$ cat src/rtl/cpu_parameters.sv
// Shared CPU-wide parameters: datapath width and the fetch FSM state type.
package cpu_parameters;

    localparam int unsigned XLEN = 32;

    typedef enum logic [1:0] {
        FETCH    = 2'd0,
        WAIT_RSP = 2'd1,
        DRAIN    = 2'd2
    } fetch_state_t;

    function automatic logic [XLEN-1:0] word_align(input logic [XLEN-1:0] addr);
        return {addr[XLEN-1:2], 2'b00};
    endfunction

endpackage

$ cat src/rtl/ifetch_fifo.sv
// Instruction buffer: power-of-two circular FIFO with synchronous clear and occupancy count.
module ifetch_fifo #(
    parameter int unsigned WIDTH = 64,
    parameter int unsigned DEPTH = 2
) (
    input  logic                       clk,
    input  logic                       rst,
    input  logic                       clear,
    input  logic                       push,
    input  logic [WIDTH-1:0]           push_data,
    input  logic                       pop,
    output logic [WIDTH-1:0]           pop_data,
    output logic [$clog2(DEPTH):0]     count
);

    localparam int unsigned AW = $clog2(DEPTH);
    localparam int unsigned CW = AW + 1;

    logic [WIDTH-1:0] mem [DEPTH];
    logic [AW-1:0]    rd_ptr;
    logic [AW-1:0]    wr_ptr;
    logic             do_pop;

    // Popping an empty buffer is silently ignored.
    assign do_pop   = pop && (count != '0);
    assign pop_data = (count != '0) ? mem[rd_ptr] : '0;

    always_ff @(posedge clk or posedge rst) begin
        if (rst) begin
            rd_ptr <= '0;
            wr_ptr <= '0;
            count  <= '0;
            for (int unsigned i = 0; i < DEPTH; i++) begin
                mem[i] <= '0;
            end
        end else if (clear) begin
            rd_ptr <= '0;
            wr_ptr <= '0;
            count  <= '0;
        end else begin
            if (push) begin
                mem[wr_ptr] <= push_data;
                wr_ptr      <= wr_ptr + AW'(1);
            end
            if (do_pop) begin
                rd_ptr <= rd_ptr + AW'(1);
            end
            if (push && !do_pop) begin
                count <= count + CW'(1);
            end else if (!push && do_pop) begin
                count <= count - CW'(1);
            end
        end
    end

endmodule

$ cat src/rtl/ifetch_unit.sv
// Instruction fetch unit: single-outstanding memory requests feeding a small decode buffer.
module ifetch_unit
    import cpu_parameters::*;
#(
    parameter logic [XLEN-1:0] RESET_PC   = 32'h0000_0000,
    parameter int unsigned     FIFO_DEPTH = 2
) (
    input  logic            clk,
    input  logic            rst,
    input  logic [XLEN-1:0] target,
    input  logic            target_valide,
    input  logic            flush,
    output logic            mem_req_valid,
    output logic [XLEN-1:0] mem_req_addr,
    input  logic            mem_req_ready,
    input  logic            mem_rsp_valid,
    input  logic [31:0]     mem_rsp_data,
    output logic            instr_valid,
    output logic [31:0]     instr,
    output logic [XLEN-1:0] instr_pc,
    input  logic            instr_ready
);

    localparam int unsigned CW = $clog2(FIFO_DEPTH) + 1;

    fetch_state_t     state;
    logic [XLEN-1:0]  pc;
    logic [XLEN-1:0]  req_pc;
    logic [CW-1:0]    fifo_count;
    logic [31+XLEN:0] fifo_out;
    logic             outstanding;
    logic             accept;
    logic             push;

    assign outstanding   = (state != FETCH);
    assign mem_req_valid = !rst && (state == FETCH)
                           && ((fifo_count + CW'(outstanding)) < CW'(FIFO_DEPTH));
    assign mem_req_addr  = pc;
    assign accept        = mem_req_valid && mem_req_ready;
    assign push          = (state == WAIT_RSP) && mem_rsp_valid && !flush;

    always_ff @(posedge clk or posedge rst) begin
        if (rst) begin
            state  <= FETCH;
            pc     <= RESET_PC;
            req_pc <= '0;
        end else begin
            // A redirect wins over the +4 advance; an accepted request keeps its own address in req_pc.
            if (target_valide) begin
                pc <= word_align(target);
            end else if (accept) begin
                pc <= pc + XLEN'(4);
            end
            if (accept) begin
                req_pc <= pc;
            end
            unique case (state)
                FETCH: begin
                    // A flush on the accepting edge still leaves a response to swallow.
                    if (accept) begin
                        state <= flush ? DRAIN : WAIT_RSP;
                    end
                end
                WAIT_RSP: begin
                    if (mem_rsp_valid) begin
                        state <= FETCH;
                    end else if (flush) begin
                        state <= DRAIN;
                    end
                end
                DRAIN: begin
                    if (mem_rsp_valid) begin
                        state <= FETCH;
                    end
                end
                default: state <= FETCH;
            endcase
        end
    end

    ifetch_fifo #(
        .WIDTH (32 + XLEN),
        .DEPTH (FIFO_DEPTH)
    ) u_fifo (
        .clk       (clk),
        .rst       (rst),
        .clear     (flush),
        .push      (push),
        .push_data ({mem_rsp_data, req_pc}),
        .pop       (instr_ready),
        .pop_data  (fifo_out),
        .count     (fifo_count)
    );

    assign instr_valid = (fifo_count != '0);
    assign instr       = fifo_out[31+XLEN:XLEN];
    assign instr_pc    = fifo_out[XLEN-1:0];

endmodule

$ cat config.mk
export PLATFORM = asap7
export DESIGN_NAME = ifetch_unit
export DESIGN_NICKNAME = d
export VERILOG_FILES = /design/src/rtl/cpu_parameters.sv /design/src/rtl/ifetch_fifo.sv /design/src/rtl/ifetch_unit.sv
export SDC_FILE = /design/constraint.sdc
export NUM_CORES = 1
export LEC_CHECK = 0
export ABC_AREA = 1
export BUFFER_PORTS_ARGS = -buffer_cell BUFx3_ASAP7_75t_R
export CELL_PAD_IN_SITES_DETAIL_PLACEMENT = 0
export CELL_PAD_IN_SITES_GLOBAL_PLACEMENT = 1
export CORE_MARGIN = 1
export CORE_UTILIZATION = 48
export CORNER = WC
export CTS_BUF_LIST = BUFx8_ASAP7_75t_R
export DETAILED_ROUTE_END_ITERATION = 10
export PLACE_DENSITY_LB_ADDON = 0.1
export SLEW_MARGIN = 20
export SYNTH_ARGS = -nofsm -noshare
export SYNTH_HDL_FRONTEND = slang
export SYNTH_SLANG_ARGS = --single-unit
$ cat constraint.sdc
# times in ps, capacitances in fF
create_clock -name clk -period 1140 [get_ports clk]
set_input_delay 285 -clock clk [delete_from_list [all_inputs] [get_ports clk]]
set_output_delay 285 -clock clk [all_outputs]
set_load 5 [all_outputs]
Word level (Yosys, flattened, before mapping):

Index checks and enable logic that the tools add are counted.

* flip-flop bits (word level): 198
* latch bits: 0
* memory bits (writable): 0
* bits in read-only memories: 0
* input bits: 71
* output and inout bits: 98
* logic and storage cells: 70
* memories: 0

* $add $sub $neg: 6
* $mul: 0
* div/mod/pow operators: 0
* magnitude comparators: 4
* equality and inequality tests: 5
* shift-type cells: 0
* muxes and demuxes: 22
* bitwise gates (word level): 3
* reductions and logical operators: 22

Operators with widths (count)
* $mux 64: 5
* $bwmux 128: 1
* $demux 64 s1: 1
* $mux 32: 2
* $add 32x3->32 const B: 1
* $mux 2: 8
* $reduce_bool 2->1: 5
* $logic_and 1x1->1: 9
* $pmux 2 s3: 1
* $ge 2x2->1 const B: 2
* $logic_not 1->1: 4
* $mux 1: 4
* $ne 2x2->1 const B: 2
* $not 1->2: 2
* $ne 3x3->1 const B: 1
* $reduce_and 3->1: 1
* $reduce_bool 3->1: 1
* $add 1x1->1 const B: 2
* $add 2x1->2: 1
* $add 2x1->2 const B: 1
* $eq 2x1->1 const B: 1
* $eq 2x2->1 const B: 1
* $logic_not 2->1: 1
* $lt 2x1->1 const B: 1
* other kinds (4): 4

Depth between registers and ports, before layout:

Gate-level depths: netlist of run 1.

* depth in word-level cells: 8
* mapped depth: 9
* depth with buffers taken out: 8

Modules after synthesis:

From an unflattened synthesis of run 1, not the netlist that was laid out.

* cells, all modules: 1192
* area total of the unflattened synthesis: 163.456 um^2

Modules (own cells, without submodules)
* ifetch_fifo: instances 1, cells each 724, area each 104.874 um^2, sequential area each 50.039 um^2
* ifetch_unit: instances 1, cells each 468, area each 58.582 um^2, sequential area each 23.503 um^2

Worst setup path before layout of run 1:

Ideal clock, no wire load.

* path type: input -> output
* start point: input port rst
* end point: output port mem_req_valid
* data arrival time: 754.5 ps
* data required time: 855.0 ps
* path slack: 100.5 ps
* stages: 3
* path buffers: 1
* cells stage by stage: INVx3 AND4x1 BUFx6f

* cells in the longest elaborated chain, start to end: 3

Ends and longest elaborated chain
* start: declaration: line ifetch_unit.sv:9 `input logic rst,`
* $logic_not 1->1 (no line)
* $logic_and 1x1->1: line ifetch_unit.sv:36 `assign mem_req_valid = !rst && (state == FETCH)`
* $logic_and 1x1->1: line ifetch_unit.sv:37 `&& ((fifo_count + CW'(outstanding)) < CW'(FIFO_DEPTH));`
* end: declaration: line ifetch_unit.sv:13 `output logic mem_req_valid,`

Every way passes these cells.

Worst setup path in the final report of run 1:

* start point: register u_fifo.count[1]
* end point: output port instr[9]

* cells in the longest elaborated chain, start to end: 2

Ends and longest elaborated chain
* start: declaration: line ifetch_fifo.sv:13 `output logic [$clog2(DEPTH):0] count`
* start signal: assignment: line ifetch_fifo.sv:49 `count <= count + CW'(1);`
* start signal: assignment: line ifetch_fifo.sv:51 `count <= count - CW'(1);`
* $reduce_bool 2->1: line ifetch_fifo.sv:26 `assign pop_data = (count != '0) ? mem[rd_ptr] : '0;`
* $mux 64: line ifetch_fifo.sv:26
* end: declaration: line ifetch_unit.sv:19 `output logic [31:0] instr,`

Every way passes these cells.

==> tab_implementation.tex, run 1 <==
\begin{tabular}{lr}
\hline
Metric & Value \\
\hline
\multicolumn{2}{l}{\textbf{Yosys}} \\
\quad Proportion of synthesized chip area in sequential cells & 47.1\% \\
\quad Share of the synthesized area in the top cell type & a little under half \\
\quad Synth area leaders & DFFASRHQNx1\_ASAP7\_75t\_R, NOR2x1\_ASAP7\_75t\_R, AO21x1\_ASAP7\_75t\_R, NAND2x1\_ASAP7\_75t\_R, BUFx2\_ASAP7\_75t\_R \\
\quad Synthesis warning total & 1 \\
\quad Netlist area before placement & between 150 and 200 um\^{}2 \\
\quad Register bit count reported by yosys & 190 \\
\quad Post-Syn Area per Cell & between 0.1 and 0.15 um\^{}2 \\
\quad Synth cell types & 31 \\
\quad Yosys top cell by area & DFFASRHQNx1\_ASAP7\_75t\_R \\
\quad Cell count after synthesis & 1127 \\
\multicolumn{2}{l}{\textbf{Route}} \\
\quad Vias per inst & 6.40 \\
\quad Count of TritonRoute iterations in the first routing pass & 3 \\
\quad Drc violations & 0 \\
\quad Number of antenna-violating nets in the routed design & 0 \\
\quad Via Count & 9765 \\
\quad Post-detailed-route wirelength per cell & 1.81 um \\
\quad Post-Route WL & between 2000 and 3000 um \\
\quad Count of routing violations after the opening detailed-route iteration & 245 \\
\multicolumn{2}{l}{\textbf{STA}} \\
\quad Fmax & approximately 1200 MHz \\
\quad Hold violation count in the final report & 0 \\
\quad Slew at the pin closest to its max-slew limit & about 230 ps \\
\quad Min Clock Period, post-route & 847 ps \\
\quad Relative slew slack & 26.7\% \\
\quad Crit path setup slack, layout & 293 ps \\
\quad Final sum of negative setup slack & 0 ps \\
\quad Worst hold slack & 99.9 ps \\
\quad Final setup viols & 0 \\
\quad Number of max-slew violations in the final report & 0 \\
\quad Unrepaired setup endpoints after global routing & no \\
\quad Fraction of the cycle the final worst path needs & around three quarters \\
\quad Layout Skew & about 6.8 ps \\
\multicolumn{2}{l}{\textbf{GRT}} \\
\quad All-layer global routing usage & 8.75\% \\
\quad First-pass GRT wire length & 4470 um \\
\quad Remaining global-route overflow & 0 \\
\quad Maximum number of pins on one net before global-route repair & 77 \\
\quad Number of global-route vias before repair & approximately 9000 \\
\multicolumn{2}{l}{\textbf{Setup path}} \\
\quad Type of element capturing the critical path & primary output \\
\quad Stages on the worst setup path & 4 \\
\quad Count of buffer and inverter cells on the critical path & 2 \\
\quad Number of cell instances on the worst register-to-register path & 7 \\
\quad Top fanout value on the critical path & 44 \\
\quad Critical path data arrival time & 562 ps \\
\quad Worst setup path startpoint & u\_fifo.count[1] \\
\quad Cell family with most CP delay & buffers and inverters \\
\quad R2r endpoint & u\_fifo.mem[85] \\
\quad Crit Path Category & register to primary output \\
\quad R2r setup slk & 524 ps \\
\quad Worst path required time & around 860 ps \\
\quad Maximum cell stage delay along the critical path & $\sim$120 ps \\
\quad Most frequent cell on the critical path & BUFx3\_ASAP7\_75t\_R \\
\quad Startpoint kind of the worst setup timing path & register \\
\quad Sequence of cells on the critical path & NAND2x1, BUFx3, OA211x2, BUFx3 \\
\quad Critical-path cell with the highest stage delay & NAND2x1\_ASAP7\_75t\_R \\
\quad End of the critical path & instr[9] \\
\quad Worst flop-to-flop path startpoint & state[0] \\
\multicolumn{2}{l}{\textbf{Layout}} \\
\quad Most used cells in the layout excluding fill and tap cells & NOR2x1\_ASAP7\_75t\_R, DFFASRHQNx1\_ASAP7\_75t\_R, TIEHIx1\_ASAP7\_75t\_R, BUFx3\_ASAP7\_75t\_R, AO21x1\_ASAP7\_75t\_R \\
\quad Final instance count without filler cells & 1525 \\
\quad Most frequent standard cell in the layout excluding fill and tap cells & NOR2x1\_ASAP7\_75t\_R \\
\quad Number of nets in the finished design & roughly 1500 \\
\quad Fillers & 1808 \\
\quad Fraction of layout cells with a size suffix above 1 & 22.4\% \\
\quad Antenna diode count & 0 \\
\quad Growth of design area from synthesis to finish & 15.1\% \\
\multicolumn{2}{l}{\textbf{Die}} \\
\quad Vertical die dimension & approximately 20 um \\
\quad Core Footprint & about 310 um\^{}2 \\
\quad Ports placed on the boundary & 169 \\
\quad Die width & 19.9 um \\
\quad Std cell rows & 65 \\
\quad Die footprint & 394 um\^{}2 \\
\quad Effective utilization at floorplan & 48.9\% \\
\multicolumn{2}{l}{\textbf{Status}} \\
\quad Outcome & finished clean \\
\multicolumn{2}{l}{\textbf{Job}} \\
\quad Maxcap violations & 0 \\
\multicolumn{2}{l}{\textbf{Pwr}} \\
\quad Peak supply drop & 1.23 mV \\
\quad PD cells & 4020 nW/um\^{}2 \\
\quad LEAKAGE & 1640 nW \\
\multicolumn{2}{l}{\textbf{CTS}} \\
\quad Number of gates resized after CTS & 0 \\
\quad Post-CTS setup buffer count & 0 \\
\quad Skew-Pair Late Insertion Delay & 93 ps \\
\quad H-tree level count & 4 \\
\quad Clock tree from TritonCTS & done \\
\quad Maximum clock insertion buffer count & 2 \\
\quad Clock root buffer master & BUFx8\_ASAP7\_75t\_R \\
\quad Clock buffer count from CTS & 17 \\
\quad Count of hold buffers inserted by post-cts repair & 0 \\
\quad Clock slew at reported path FFs & $\sim$28 ps \\
\quad Clock Sinks & 190 \\
\multicolumn{2}{l}{\textbf{Placed design}} \\
\quad Minimum setup slack after placement & 311 ps \\
\quad Placed Cells incl. Taps & 1489 \\
\quad Final RePlAce weighted congestion & 0.537 \\
\quad Buffers on Ports & 162 \\
\quad Final HPWL DP & 1940 um \\
\multicolumn{2}{l}{\textbf{Worst hold path}} \\
\quad Worst min path class & register to register \\
\hline
\end{tabular}
## cell families (layout without fill, tap and decap cells)
kind of cell,Yosys count,after routing,share of synthesized area (%)
flops,190,190,47.1
compound gates,299,299,20.4
buf+inv,273,349,10.7
simple gates,352,352,20.6
xor+xnor,11,11,1.15
other cells,2,194,0.0572
## worst min path at each step
stage / startpoint / endpoint / slack, ps / cells past startpoint
final: req_pc[29] / u_fifo.mem[93] / 100 / 2
after detailed placement: req_pc[9] / u_fifo.mem[73] / 106 / 2
after floorplan: req_pc[2] / u_fifo.mem[2] / 103 / 2
after CTS: req_pc[3] / u_fifo.mem[67] / 102 / 2
after global routing: req_pc[10] / u_fifo.mem[74] / 104 / 2
after global placement: req_pc[19] / u_fifo.mem[19] / 105 / 2
## synthesized netlist by cell type (all sizes together)
master,number
NAND3,5
OAI21,41
AOI22,26
NOR2,200
AND2,17
OA211,62
AOI221,1
AND4,4
AND3,4
OR4,1
OAI22,1
AO31,1
OR3,5
INV,140
BUF,133
OA21,1
AO21,160
XOR2,11
OR2,2
DFFASRHQN,190
NAND2,114
TIEHI,1
AOI21,6
TIELO,1
## power breakdown
part	internal (mW)	switching [mW]	total (mW)	leakage, nW
Combinational	0.150	0.165	0.316	1070
Clock	0.0505	0.0549	0.105	82.4
Sequential	0.239	0.0469	0.287	489
## layout make-up
cell class / instances / area (um^2) / share of cell area (%)
Clock inverter: 12 / 1.24 / 0.703
Timing Repair Buffer: 177 / 16.3 / 9.27
Clock buffer: 20 / 3.50 / 1.99
Tie cell: 194 / 8.49 / 4.82
Inverter: 140 / 6.27 / 3.56
Multi-Input combinational cell: 662 / 64.5 / 36.6
Tap cell: 130 / 3.79 / 2.15
Sequential cell: 190 / 72.0 / 40.9
## flip-flops by register name, indices dropped and copies added, names as in the netlist
register,cells
u_fifo.count,2
mem_req_addr,30
state,2
u_fifo.rd_ptr,1
u_fifo.wr_ptr,1
req_pc,30
u_fifo.mem,124
## routing by layer
layer	up-vias	routed length, um	GRT usage [%]
M5	0	81	2.09
M1	3848	-	-
M4	76	252	3.16
M6	0	0	0
M2	5399	1140	21.1
M3	442	1300	16.8
M7	-	0	0
## worst reg2reg max path, stage delays in order (launching register included)
cell	delay [ps]
DFFASRHQNx1_ASAP7_75t_R	113
INVx1_ASAP7_75t_R	44
AND3x4_ASAP7_75t_R	54
AND3x1_ASAP7_75t_R	129
BUFx5_ASAP7_75t_R	95
BUFx16f_ASAP7_75t_R	49
BUFx16f_ASAP7_75t_R	60
AO21x1_ASAP7_75t_R	42
## per-stage QoR
stage          util [%]  cell area, um^2  total power, mW
2_1_floorplan         -              161            0.562
3_3_place_gp       54.5              170            0.604
3_5_place_dp       54.5              170            0.607
4_1_cts            56.0              175            0.712
5_1_grt            56.3              176            0.736
6_report           56.3              176            0.708
(Power assumes the default switching activity.)
==> inputs of run 2 (changes only) <==
==> constraint.sdc (replaced) <==
# times in ps, capacitances in fF
create_clock -name clk -period 790 [get_ports clk]
set_input_delay 197.5 -clock clk [delete_from_list [all_inputs] [get_ports clk]]
set_output_delay 197.5 -clock clk [all_outputs]
set_load 5 [all_outputs]
==> run 2 against run 1 <==
Compared with the run above: core utilization is 0.23 points lower; sequential power is 44% higher; critical path type unchanged; final area is 0.41% lower; sequential share of layout area is 0.17 points higher; critical endpoint is now instr[24]; non-clock buffer count stayed put.
==> tab_implementation.tex, run 2 (synthesized netlist as in run 1, its figures left out) <==
\begin{tabular}{lr}
\hline
Metric & Value \\
\hline
\multicolumn{2}{l}{\textbf{CTS}} \\
\quad H-tree level count & 4 \\
\quad Clock root buffer master & BUFx8\_ASAP7\_75t\_R \\
\quad Number of gates resized after CTS & 0 \\
\quad Maximum clock insertion buffer count & 2 \\
\quad Clock tree from TritonCTS & done \\
\quad Clock buffer count from CTS & 17 \\
\quad Post-CTS setup buffer count & 0 \\
\quad Clock Sinks & 190 \\
\quad Count of hold buffers inserted by post-cts repair & 0 \\
\quad Clock slew at reported path FFs & between 20 and 30 ps \\
\quad Skew-Pair Late Insertion Delay & approximately 94 ps \\
\multicolumn{2}{l}{\textbf{Route}} \\
\quad Post-detailed-route wirelength per cell & 1.83 um \\
\quad Count of TritonRoute iterations in the first routing pass & 3 \\
\quad Post-Route WL & 2790 um \\
\quad Wire length the detailed router placed on M2 & about 1100 um \\
\quad Vias per inst & roughly 6.4 \\
\quad Via Count & 9692 \\
\quad Number of antenna-violating nets in the routed design & 0 \\
\quad Routed length on M4 & 240 um \\
\quad Sum of M3 wire segment lengths after detailed routing & about 1300 um \\
\quad Count of routing violations after the opening detailed-route iteration & roughly 250 \\
\quad Drc violations & 0 \\
\multicolumn{2}{l}{\textbf{Layout}} \\
\quad Area of combinational cells with multiple inputs & $\sim$65 um\^{}2 \\
\quad Register containing the most flip-flops in the final layout & u\_fifo.mem \\
\quad Most used cells in the layout excluding fill and tap cells & NOR2x1\_ASAP7\_75t\_R, DFFASRHQNx1\_ASAP7\_75t\_R, TIEHIx1\_ASAP7\_75t\_R, BUFx3\_ASAP7\_75t\_R, AO21x1\_ASAP7\_75t\_R \\
\quad Antenna diode count & 0 \\
\quad Sequential standard cell area & slightly above 70 um\^{}2 \\
\quad Fillers & 1765 \\
\quad Most frequent standard cell in the layout excluding fill and tap cells & NOR2x1\_ASAP7\_75t\_R \\
\quad Fraction of layout cells with a size suffix above 1 & 22.3\% \\
\quad Max FFs per register & 124 \\
\quad Number of nets in the finished design & 1453 \\
\quad Growth of design area from synthesis to finish & 14.6\% \\
\quad Share of the core filled with cells & 56.1\% \\
\multicolumn{2}{l}{\textbf{STA}} \\
\quad Unrepaired setup endpoints after global routing & no \\
\quad Layout Skew & 7.25 ps \\
\quad Crit path setup slack, layout & between 100 and 150 ps \\
\quad Relative slew slack & 33.1\% \\
\quad Min Clock Period, post-route & about 700 ps \\
\quad Number of max-slew violations in the final report & 0 \\
\quad Fraction of the cycle the final worst path needs & 86.4\% \\
\quad Fmax & 1470 MHz \\
\quad Hold violation count in the final report & 0 \\
\quad Final setup viols & 0 \\
\quad Final sum of negative setup slack & 0 ps \\
\quad Slew at the pin closest to its max-slew limit & 214 ps \\
\multicolumn{2}{l}{\textbf{Placed design}} \\
\quad Final RePlAce weighted congestion & 0.539 \\
\quad Minimum setup slack after placement & 126 ps \\
\quad Final HPWL DP & a little under 2000 um \\
\quad Buffers on Ports & roughly 160 \\
\multicolumn{2}{l}{\textbf{GRT}} \\
\quad First-pass GRT wire length & 4480 um \\
\quad Number of global-route vias before repair & 8956 \\
\quad Maximum number of pins on one net before global-route repair & 77 \\
\quad All-layer global routing usage & about 8.8\% \\
\quad Remaining global-route overflow & 0 \\
\multicolumn{2}{l}{\textbf{Setup path}} \\
\quad Critical path data arrival time & 485 ps \\
\quad Top fanout value on the critical path & 52 \\
\quad Cell family with most CP delay & buffers and inverters \\
\quad R2r setup slk & 267 ps \\
\quad Startpoint kind of the worst setup timing path & register \\
\quad Sequence of cells on the critical path & NAND2x1, BUFx6f, OA211x2, BUFx3 \\
\quad Crit Path Category & register to primary output \\
\quad Type of element capturing the critical path & primary output \\
\quad Critical-path cell with the highest stage delay & DFFASRHQNx1\_ASAP7\_75t\_R \\
\quad Worst path required time & 593 ps \\
\quad Maximum cell stage delay along the critical path & between 100 and 150 ps \\
\quad Count of buffer and inverter cells on the critical path & 2 \\
\multicolumn{2}{l}{\textbf{Pwr}} \\
\quad PD cells & 5810 nW/um\^{}2 \\
\quad LEAKAGE & 1620 nW \\
\quad Peak supply drop & $\sim$1.5 mV \\
\quad Final Total Pwr & approximately 1 mW \\
\multicolumn{2}{l}{\textbf{Die}} \\
\quad Die footprint & 394 um\^{}2 \\
\quad Ports placed on the boundary & 169 \\
\quad Vertical die dimension & approximately 20 um \\
\quad Std cell rows & 65 \\
\quad Die width & around 20 um \\
\quad Effective utilization at floorplan & around half \\
\quad Core Footprint & 313 um\^{}2 \\
\multicolumn{2}{l}{\textbf{Job}} \\
\quad Maxcap violations & 0 \\
\multicolumn{2}{l}{\textbf{Worst hold path}} \\
\quad Worst min path class & register to register \\
\multicolumn{2}{l}{\textbf{Status}} \\
\quad Outcome & finished clean \\
\hline
\end{tabular}
==> run 2: changes by cell type in the layout (fill, tap and decap cells not counted), moves of 2 or more <==
cell,before,now
BUFx10_ASAP7_75t_R,2,0
BUFx16f_ASAP7_75t_R,2,0
BUFx3_ASAP7_75t_R,166,164
BUFx5_ASAP7_75t_R,4,6
BUFx6f_ASAP7_75t_R,1,5
INVx3_ASAP7_75t_R,3,1
==> run 2: final timing paths <==
| kind | cells past startpoint | start | to |
|---|---|---|---|
| max | 4 | u_fifo.count[1] | instr[24] |
| min | 2 | req_pc[3] | u_fifo.mem[67] |
| max reg2reg | 6 | state[0] | u_fifo.mem[17] |
| min reg2reg | 2 | req_pc[3] | u_fifo.mem[67] |
| max in group asynchronous | 3 | rst | u_fifo.mem[3] |
| min in group asynchronous | 2 | rst | mem_req_addr[3] |
==> run 2: area by class of cell <==
type,instances,share of cell area [%]
sequential,190,41.1
multi-input combinational,662,36.8
timing repair buffer,177,9.08
tie,194,4.84
inverter,140,3.57
tap,130,2.16
clock buffer,21,2.09
clock inverter,9,0.424
==> run 2: stage by stage <==
step	cells	hold slack, ps	instance area (um^2)
2_1_floorplan	1319	103	161
3_3_place_gp	1493	106	171
3_5_place_dp	1493	106	171
4_1_cts	1523	101	175
5_1_grt	1523	106	175
6_report	1523	100	175
==> run 2: where the power goes <==
| part | switching (mW) | internal (mW) |
|---|---|---|
| Sequential | 0.0666 | 0.346 |
| Clock | 0.0764 | 0.0743 |
| Combinational | 0.240 | 0.214 |
| Total | 0.383 | 0.634 |
==> run 2: routing by layer <==
metal	GRT usage, %	share of wire, %
M7	0	0
M6	0	0
M5	2.13	2.7
M4	2.71	8.6
M3	17.5	48
M2	20.9	41
==> run 2: worst register-to-register path: cells and delay by family, from the launching register on <==
kind	cells	stage delay, ps
DFF	1	112
buffers and inverters	2	143
AOI/OAI and AO/OA	1	38
and+or+nand+nor	3	219
